File: src/rtl/sm_out_fifo.sv
// sm_out_fifo: FWFT buffer for a push-only result stream; SM_OUT_FIFO_STICKY_OVF_EN makes ovf sticky.
module sm_out_fifo #(
  parameter int DW    = 10,
  parameter int DEPTH = 4,
  parameter int CW    = $clog2(DEPTH) + 1
) (
  input  logic          clk,
  input  logic          rst,
  input  logic          i_dval,
  input  logic [DW-1:0] i,
  output logic          o_valid,
  input  logic          o_ready,
  output logic [DW-1:0] o,
  output logic [CW-1:0] o_cnt,
  output logic          ovf
);
  localparam int AW = $clog2(DEPTH);
  localparam int PW = AW + 1;
  logic [DW-1:0] mem_q [DEPTH];
  logic [PW-1:0] wp_q, wp_d, rp_q, rp_d;
  logic [CW-1:0] cnt_q, cnt_d;
  logic          ovf_q, ovf_d;
  logic          full, empty, push, pop, drop;
  assign empty = wp_q == rp_q;
  assign full  = (wp_q[AW] != rp_q[AW]) && (wp_q[AW-1:0] == rp_q[AW-1:0]);
  assign pop   = ~empty & o_ready;
  assign push  = i_dval & (~full | pop);
  assign drop  = i_dval & full & ~pop;
  always_comb begin
    wp_d  = push ? wp_q + PW'(1) : wp_q;
    rp_d  = pop ? rp_q + PW'(1) : rp_q;
    cnt_d = CW'(wp_d - rp_d);
`ifdef SM_OUT_FIFO_STICKY_OVF_EN
    ovf_d = ovf_q | drop;
`else
    ovf_d = drop;
`endif
  end
  always_ff @(posedge clk or negedge rst) begin
    if (!rst) begin
      wp_q  <= '0;
      rp_q  <= '0;
      cnt_q <= '0;
      ovf_q <= 1'b0;
    end else begin
      wp_q  <= wp_d;
      rp_q  <= rp_d;
      cnt_q <= cnt_d;
      ovf_q <= ovf_d;
    end
  end
  // Storage is deliberately left out of reset; empty masks stale contents.
  always_ff @(posedge clk) begin
    if (push) mem_q[wp_q[AW-1:0]] <= i;
  end
  assign o_valid = ~empty;
  assign o       = empty ? '0 : mem_q[rp_q[AW-1:0]];
  assign o_cnt   = cnt_q;
  assign ovf     = ovf_q;
endmodule

File: config.mk
export PLATFORM = asap7
export DESIGN_NAME = sm_out_fifo
export DESIGN_NICKNAME = d
export VERILOG_FILES = /design/src/rtl/sm_out_fifo.sv
export SDC_FILE = /design/constraint.sdc
export NUM_CORES = 1
export LEC_CHECK = 0
export BUFFER_PORTS_ARGS = -buffer_cell BUFx2_ASAP7_75t_R
export CORE_AREA = 1 1 8.8 9
export CORNER = TC
export DETAILED_ROUTE_END_ITERATION = 10
export DIE_AREA = 0 0 9.8 10
export PLACE_DENSITY_LB_ADDON = 0.2
export SYNTH_ARGS = -nofsm -noshare
export SYNTH_HDL_FRONTEND = slang
export SYNTH_SLANG_ARGS = --single-unit
File: constraint.sdc
# times in ps, capacitances in fF
create_clock -name clk -period 640 [get_ports clk]
set_input_delay 128 -clock clk [delete_from_list [all_inputs] [get_ports clk]]
set_output_delay 128 -clock clk [all_outputs]
set_load 1 [all_outputs]
==> results of run 1 <==
[routing by layer]
metal / wire length (µm) / GRT usage / vias to the layer above
M6: 0 / 0 / 0
M2: 226 / 0.165 / 1168
M5: 13 / 0.0166 / 0
M4: 60 / 0.0267 / 21
M1: - / - / 884
M7: 0 / 0 / -
M3: 248 / 0.134 / 125
[kinds of logic (layout without fill, tap and decap cells)]
kind of cell / Yosys count / count (layout) / share of synthesized area
AO/OA/AOI/OAI: 72 / 72 / 0.207
adder cells (fa/ha/maj): 1 / 1 / 0.00585
buffers and inverters: 49 / 68 / 0.0961
other: 1 / 10 / 0.00125
AND/OR/NAND/NOR: 73 / 73 / 0.186
XOR/XNOR: 13 / 13 / 0.0606
flip-flops: 50 / 50 / 0.443
[final cells by class]
cell class,count,area (µm²),area share
Tap cell,58,1.69,0.0447
Inverter,31,1.36,0.0359
Clock buffer,8,0.714,0.0189
Timing Repair Buffer,29,2.13,0.0563
Sequential cell,50,15.5,0.409
Multi-Input combinational cell,159,16.0,0.424
Tie cell,10,0.437,0.0116
[path summary, 6_finish.rpt]
path,startpoint,endpoint,slack [ps],depth (start not counted)
max,rp_q[0]$_DFF_PN0_,o_cnt[2]$_DFF_PN0_,174,9
min,rst,o_cnt[0]$_DFF_PN0_,61,1
max reg2reg,rp_q[0]$_DFF_PN0_,o_cnt[2]$_DFF_PN0_,174,9
min reg2reg,mem_q[3][4]$_DFFE_PP_,mem_q[3][4]$_DFFE_PP_,64,2
max in group asynchronous,rst,rp_q[1]$_DFF_PN0_,560,1
min in group clk,mem_q[3][4]$_DFFE_PP_,mem_q[3][4]$_DFFE_PP_,64,2
[flip-flops by register name, summed over array words and instances (netlist names)]
signal	flops
ovf	1
mem_q	40
wp_q	3
o_cnt	3
rp_q	3
[power breakdown]
part | internal, mW | switching [mW] | leakage, nW
registers | 0.177 | 0.0345 | 10.9
logic | 0.169 | 0.132 | 15.4
clock network | 0.0165 | 0.0284 | 0.750
total | 0.362 | 0.195 | 27.1
[worst reg2reg max path: cells and delay by family (launching register included)]
| family | cells | stage delay [ps] |
|---|---|---|
| xor gates and xnor gates | 5 | 184 |
| adders and majority gates | 1 | 23 |
| and+or+nand+nor | 3 | 145 |
| DFF | 1 | 101 |
[cell usage after synthesis]
cell type	number	area [µm²]
BUFx3	1	0.0875
TIEHIx1	1	0.0437
BUFx6f	4	0.583
XNOR2x1	1	0.175
AND4x2	1	0.117
AOI21x1	1	0.117
OR3x1	1	0.0875
OA211x2	20	2.33
AND2x2	1	0.0875
AND3x1	12	1.05
NOR2x1	30	2.62
NAND2x1	22	1.92
AO21x2	8	0.816
DFFHQNx1	40	11.7
XOR2x1	1	0.175
FAx1	1	0.204
INVx1	31	1.36
AO21x1	30	2.62
OR4x1	3	0.306
AND4x1	3	0.306
BUFx2	11	0.802
XOR2x2	3	0.481
XNOR2x2	8	1.28
DFFASRHQNx1	10	3.79
BUFx12f	2	0.525
OA21x2	13	1.33
[metrics by stage]
stage	hold WS (ps)	power, mW	instance area (µm²)
after global placement	65.1	0.515	37.1
after detailed placement	65.9	0.518	37.1
after floorplan	63.6	0.481	35.3
final	61.2	0.557	37.8
after global routing	58.7	0.579	37.8
after CTS	62.1	0.560	37.8
==> run summary, run 1 <==
Status = finished clean
Critical Path Slowest Stage Cell = DFFASRHQNx1
Post-synthesis sequential area ratio = 0.443
Die X = 9.80 µm
Die height = 10 µm
ANT cells = 0
Worst-path fanout max = 17
Final nets = 301
Lkg Pwr = 27.1 nW
Root Driver = BUFx2
Final Core Density = 0.626
Area added between synthesis and finish = 8.40%
CTS tree = built
Critical Path Max Stage Delay = 101 ps
Class of the worst hold path = input port to async pin
Setup Buffers After CTS = 0
Largest net degree at the start of global routing = 43
Final setup vio count = 0
GPL Wtd Cong = 0.517
Fmax = 2150 MHz
Share of cells above drive strength 1 = 0.317
Sink Count = 50
YS warnings = 1
Yosys cell types = 26
Final hold viol count = 0
Pwr/cell area = 14700 nW/µm²
Worst-skew pair later-pin latency = 57 ps
Fill count = 327
Via count = 2198
Starting Density = 0.577
Syn_area_per_cell = 0.135 µm²
RSZ-0062 raised after global routing = false
Max-Cap Viols = 0
Relative slew margins = 0.420
DP Cell Count = 337
Period Utilization, post-route = 0.728
Setup TNS = 0 ps
Seq cells post-synth = 50
FP Rows = 29
Largest delay contributor family on the critical path = XOR/XNOR gates
First-pass DRT Iterations = 4
Final Non-Filler Cells = 345
Commonest non-fill, non-tap cells in the layout = 40 x DFFHQNx1, 33 x BUFx2, 31 x INVx1
CP Capture Type = flip-flop
Number of CTS-inserted buffers = 5
Worst EP required = 684 ps
DP Worst Slack = 166 ps
Overflow after GRT = 0
Startpoint types = flip-flop
Fin. max-slew vios = 0
Post-DRT Antenna Nets = 0
Post-route minimum period = 466 ps
Core Box Area = 60.5 µm²
Layout Skew = 4.74 ps
Worst Max-Slew Pin Slew = 185 ps
First-pass GRT wire length = 878 µm
Wirelength per Cell = 1.59 µm
GRT Overall Usage = 0.0704
Post_cts resized = 0
WS Path Type = flip-flop to flip-flop
Post-route DRC = 0
Vias/cell = 6.37
Htree depth = 2
Die area = 98.0 µm²
Initial DRC count = 20
DRT Wirelength = 549 µm
Synth Instances = 259
Post-DP HPWL = 382 µm
Max IR drop VDD = 2460 µV
Most frequent cell on the critical path = XNOR2x2
Worst-path cell chain = XOR2x2 -> OR4x1 -> NAND2x1 -> XNOR2x2 -> AND2x2 -> FAx1 -> XNOR2x2 -> XNOR2x2 -> XNOR2x1
IO Pins = 29
Clock transition at path regs = 42 ps
Leading cell type in the layout, fill and taps excluded = DFFHQNx1
Mapped Area = 34.9 µm²
Max Buffers Root-to-Sink = 2
Setup WS post-layout = 174 ps
Port Buf Inserts = 28
WP buf/inv = 0
CTS Hold Bufs = 0
Worst Path Arrival = 510 ps
Number of global-route vias before repair = 1921
(Power assumes the default switching activity.)
==> run 2: changes to the inputs <==
--- a/config.mk
+++ b/config.mk
@@ -5,11 +5,12 @@
 export SDC_FILE = /design/constraint.sdc
 export NUM_CORES = 1
 export LEC_CHECK = 0
+export ABC_AREA = 1
 export BUFFER_PORTS_ARGS = -buffer_cell BUFx2_ASAP7_75t_R
-export CORE_AREA = 1 1 8.8 9
+export CORE_AREA = 1 1 9 9.2
 export CORNER = TC
 export DETAILED_ROUTE_END_ITERATION = 10
-export DIE_AREA = 0 0 9.8 10
+export DIE_AREA = 0 0 10 10.2
 export PLACE_DENSITY_LB_ADDON = 0.2
 export SYNTH_ARGS = -nofsm -noshare
 export SYNTH_HDL_FRONTEND = slang
==> constraint.sdc (replaced) <==
# times in ps, capacitances in fF
create_clock -name clk -period 430 [get_ports clk]
set_input_delay 86 -clock clk [delete_from_list [all_inputs] [get_ports clk]]
set_output_delay 86 -clock clk [all_outputs]
set_load 1 [all_outputs]
==> run summary, run 2 <==
Status = finished clean
Clock transition at path regs = 46 ps
Via count = 2275
YS warnings = 1
Fmax = 2390 MHz
Area added between synthesis and finish = 11.0%
Layout Skew = 6.29 ps
Class of the worst hold path = input port to async pin
RR Endpoint = o_cnt[2]$_DFF_PN0_
Flop-to-flop setup slack = 50 ps
Max-Cap Viols = 0
Setup WS post-layout = 11.9 ps
Startpoint types = flip-flop
Setup Buffers After CTS = 0
Final setup vio count = 0
Final Core Density = 0.627
Top Usage Layer GRT = M2
Worst-path fanout max = 22
Die X = 10 µm
M2 GRT Util = 0.156
Syn_area_per_cell = 0.130 µm²
Max Buffers Root-to-Sink = 2
ANT cells = 0
Setup TNS = 0 ps
Synth cell count leaders = 47 x INVx1, 40 x DFFHQNx1, 40 x OA21x2, 34 x NOR2x1
First-pass GRT wire length = 941 µm
M4 usage in global routing = 0.0244
Worst Max-Slew Pin Slew = 105 ps
Synth Instances = 280
Leading cell type in the layout, fill and taps excluded = INVx1
DP Cell Count = 367
Largest net degree at the start of global routing = 23
Crit path from = rp_q[0]$_DFF_PN0_
GRT Overall Usage = 0.0740
Finished Cell Area = 40.3 µm²
Final nets = 329
Fin. max-slew vios = 0
Die area = 102 µm²
WS Path Type = flip-flop to primary output
Max reg flops = 40
Post-route minimum period = 418 ps
Post-DP HPWL = 415 µm
Relative slew margins = 0.672
Wirelength per Cell = 1.53 µm
DP Worst Slack = 59.3 ps
Post-synthesis sequential area ratio = 0.425
Share of cells above drive strength 1 = 0.371
Async S/R FF share, synth = 0.200
IO Pins = 29
FF-to-FF Start = wp_q[1]$_DFF_PN0_
CP Capture Type = primary output
Final Power = 864 µW
Top post-synthesis cells by area = DFFHQNx1 32%, OA21x2 11%, DFFASRHQNx1 10%, NOR2x1 8.2%, INVx1 5.7%
Synth top area share = 0.321
Worst EP required = 344 ps
FP Rows = 30
Htree depth = 2
Seq cells post-synth = 50
Final Non-Filler Cells = 375
Max IR drop VDD = 5490 µV
Mapped Area = 36.3 µm²
CTS Hold Bufs = 0
R2R cell count = 10
DRT Wirelength = 572 µm
Worst Path Arrival = 332 ps
Overflow after GRT = 0
Root Driver = BUFx2
Initial DRC count = 41
Number of global-route vias before repair = 2109
Commonest non-fill, non-tap cells in the layout = 47 x INVx1, 40 x OA21x2, 40 x DFFHQNx1
Number of CTS-inserted buffers = 5
Post-synthesis cell type with the largest combined area = DFFHQNx1
Post-route DRC = 0
Vias/cell = 6.07
Final Hold Slack = 19.3 ps
Main synth FF type = DFFHQNx1
Starting Density = 0.565
CTS tree = built
Most common cell in the netlist = INVx1
Die height = 10.2 µm
Post-Place Cell Area = 39.6 µm²
Pwr/cell area = 21400 nW/µm²
Post-DRT Antenna Nets = 0
Period Utilization, post-route = 0.972
Worst-skew pair later-pin latency = 57 ps
Core Box Area = 64.3 µm²
Sink Count = 50
Post_cts resized = 0
Yosys cell types = 26
Final hold viol count = 0
Lkg Pwr = 29.8 nW
M3 Usage GRT = 0.155
Port Buf Inserts = 28
First-pass DRT Iterations = 2
GPL Wtd Cong = 0.543
run 2: changes by cell type after synthesis, sizes merged, moves of 7 or more:
cell	previous run	this run
AND3	12	1
AOI21	1	12
INV	31	48
OA21	13	40
OA211	20	0
XNOR2	9	1
XOR2	4	11
run 2: area by class of cell:
class	instances	area, µm²
Clock inverter	2	0.146
Sequential cell	50	15.5
Tap cell	60	1.75
Tie cell	10	0.437
Timing Repair Buffer	33	2.60
Clock buffer	6	0.539
Multi-Input combinational cell	166	17.3
Inverter	48	2.11
Fill cell	364	24.0
run 2: cell families after synthesis:
group | synth area share
compound gates | 0.266
xor+xnor | 0.0534
fa+ha+maj | 0.00562
buf+inv | 0.0975
flops | 0.425
other cells | 0.00120
simple gates | 0.150
run 2: worst max path at each step:
stage / end / slack [ps] / cells after the start
6_report: o[8] / 12 / 7
2_1_floorplan: o_cnt[2]$_DFF_PN0_ / 83 / 10
3_5_place_dp: o_cnt[2]$_DFF_PN0_ / 59 / 10
3_3_place_gp: o_cnt[2]$_DFF_PN0_ / 64 / 11
4_1_cts: o[8] / 2 / 7
5_1_grt: o[7] / -0.2 / 7
run 2: layer usage:
layer	vias up	wire (µm)
M1	930	-
M2	1238	224
M3	85	284
M4	22	43
M5	0	20
M6	0	0
M7	-	0
run 2: critical path: stages, from the launching register on:
cell and delay, ps:
DFFASRHQNx1 74, BUFx4f 40, INVx1 30, BUFx4f 37, OA21x2 29, OA21x2 21, OA21x2 20, BUFx2 19
run 2: where the power goes:
part	switching, mW	internal [mW]
Combinational	0.234	0.263
Sequential	0.0416	0.259
Clock	0.0441	0.0217
Total	0.320	0.544
==> run 3: changes to the inputs <==
==> constraint.sdc (replaced) <==
# times in ps, capacitances in fF
create_clock -name clk -period 430 [get_ports clk]
set_input_delay 21.5 -clock clk [delete_from_list [all_inputs] [get_ports clk]]
set_output_delay 21.5 -clock clk [all_outputs]
set_load 1 [all_outputs]
==> run summary, run 3 (synthesized netlist as in run 2, its figures left out) <==
Post-DP HPWL = 385 µm
Layout Skew = 5.62 ps
Max reg flops = 40
Overflow after GRT = 0
Starting Density = 0.565
First-pass DRT Iterations = 2
Crit path depth = 10
Largest delay contributor family on the critical path = XOR/XNOR gates
Class of the worst hold path = input port to flip-flop
Fmax = 2680 MHz
Startpoint types = flip-flop
Worst Path Arrival = 421 ps
Fin. max-slew vios = 0
Critical Path Slowest Stage Cell = DFFASRHQNx1
Die area = 102 µm²
Period Utilization, post-route = 0.868
RR Endpoint = o_cnt[2]$_DFF_PN0_
FF-to-FF Start = wp_q[1]$_DFF_PN0_
Post-route minimum period = 373 ps
Sink Count = 50
Worst EP required = 477 ps
First-pass GRT wire length = 986 µm
CTS tree = built
Worst Max-Slew Pin Slew = 102 ps
Relative slew margins = 0.683
Leading cell type in the layout, fill and taps excluded = BUFx2
Pwr/cell area = 20400 nW/µm²
Vias/cell = 5.70
Worst-path fanout max = 5
Critical Path Max Stage Delay = 91 ps
R2R cell count = 10
IO Pins = 29
Via count = 2284
Root Driver = BUFx2
Crit path from = wp_q[1]$_DFF_PN0_
Post-DRT Antenna Nets = 0
Wirelength per Cell = 1.45 µm
Lkg Pwr = 31.3 nW
Share of cells above drive strength 1 = 0.419
GPL Wtd Cong = 0.512
Initial DRC count = 14
GRT Overall Usage = 0.0763
Final Power = 860 µW
Core Box Area = 64.3 µm²
ANT cells = 0
Worst-path cell chain = XOR2x2 -> NOR2x2 -> AOI21x1 -> AND2x2 -> XOR2x2 -> FAx1 -> INVx1 -> OAI21x1 -> NAND2x1 -> XOR2x2
Die height = 10.2 µm
WS Path Type = flip-flop to flip-flop
FP Rows = 30
Die X = 10 µm
WP buf/inv = 1
Final hold viol count = 0
Critical Path Sink = o_cnt[2]$_DFF_PN0_
Worst-skew pair later-pin latency = 58 ps
Clock transition at path regs = 44 ps
Flop-to-flop setup slack = 57 ps
Number of CTS-inserted buffers = 5
Area added between synthesis and finish = 15.7%
CP Capture Type = flip-flop
Max IR drop VDD = 5260 µV
RSZ-0062 raised after global routing = false
Post_cts resized = 0
Most frequent cell on the critical path = XOR2x2
Htree depth = 2
Final nets = 356
Max-Cap Viols = 0
Final setup vio count = 0
Port Buf Inserts = 28
Number of global-route vias before repair = 2191
Setup TNS = 0 ps
Status = finished clean
Commonest non-fill, non-tap cells in the layout = 60 x BUFx2, 47 x INVx1, 40 x OA21x2, 40 x DFFHQNx1, 34 x NOR2x1
DRT Wirelength = 582 µm
Post-route DRC = 0
Max Buffers Root-to-Sink = 2
Largest net degree at the start of global routing = 23
run 3: cell count changes in the layout (fill, tap and decap cells not counted):
cell and change:
BUFx2 +27, BUFx3 +3, BUFx4f -1, BUFx6f -1, BUFx8 -1, INVx3 -1
run 3: metal layers:
layer / track usage / routed length, µm / vias to the layer above
M1: - / - / 982
M2: 0.160 / 231 / 1204
M3: 0.163 / 294 / 76
M4: 0.0224 / 36 / 22
M5: 0.0236 / 19 / 0
M6: 0 / 0 / 0
M7: 0 / 0 / -
run 3: report_power, final:
part | internal [mW] | leakage, nW | switching [mW]
Sequential | 0.259 | 10.9 | 0.0402
Clock | 0.0172 | 0.554 | 0.0424
Combinational | 0.265 | 19.8 | 0.236
Total | 0.541 | 31.3 | 0.319
run 3: cell type report:
class | instances | area, µm²
Clock buffer | 6 | 0.481
Clock inverter | 1 | 0.0729
Fill cell | 358 | 22.2
Inverter | 48 | 2.11
Multi-Input combinational cell | 166 | 17.3
Sequential cell | 50 | 15.5
Tap cell | 60 | 1.75
Tie cell | 10 | 0.437
Timing Repair Buffer | 60 | 4.45
run 3: worst min path at each step:
stage / slack, ps / startpoint / cells after the start / end
after CTS: 0.2 / i[7] / 3 / mem_q[2][7]$_DFFE_PP_
after detailed placement: 25 / rst / 1 / wp_q[2]$_DFF_PN0_
final: 0.07 / o_ready / 4 / rp_q[2]$_DFF_PN0_
after global placement: 25 / rst / 1 / wp_q[2]$_DFF_PN0_
after global routing: 0.8 / o_ready / 4 / rp_q[2]$_DFF_PN0_
after floorplan: 0.3 / rst / 0 / o_cnt[0]$_DFF_PN0_
run 3: what timing repair did:
action                                 4_1_cts  5_1_grt
hold buffers                                26        1
setup endpoints to repair                    0        0
endpoints found under the hold margin       31        1
setup buffers                                0        0
run 3: worst register-to-register path, stage delays in order (launching register included):
cell	delay, ps
DFFASRHQNx1	91
XOR2x2	51
NOR2x2	17
AOI21x1	28
AND2x2	32
XOR2x2	32
FAx1	34
INVx1	20
OAI21x1	12
NAND2x1	12
XOR2x2	33
run 3: stage by stage:
step                cell area [µm²]  cells  hold WS, ps   util  worst slack, ps
finish                         42.0    401       0.0673  0.654             56.8
global route                   42.0    401        0.777  0.654             47.4
CTS                            42.0    400        0.163  0.653             57.3
detailed placement             39.5    367         25.0  0.615             61.6
global placement               39.5    367         24.6  0.615             69.7
floorplan                      36.7    289        0.337      -             83.1
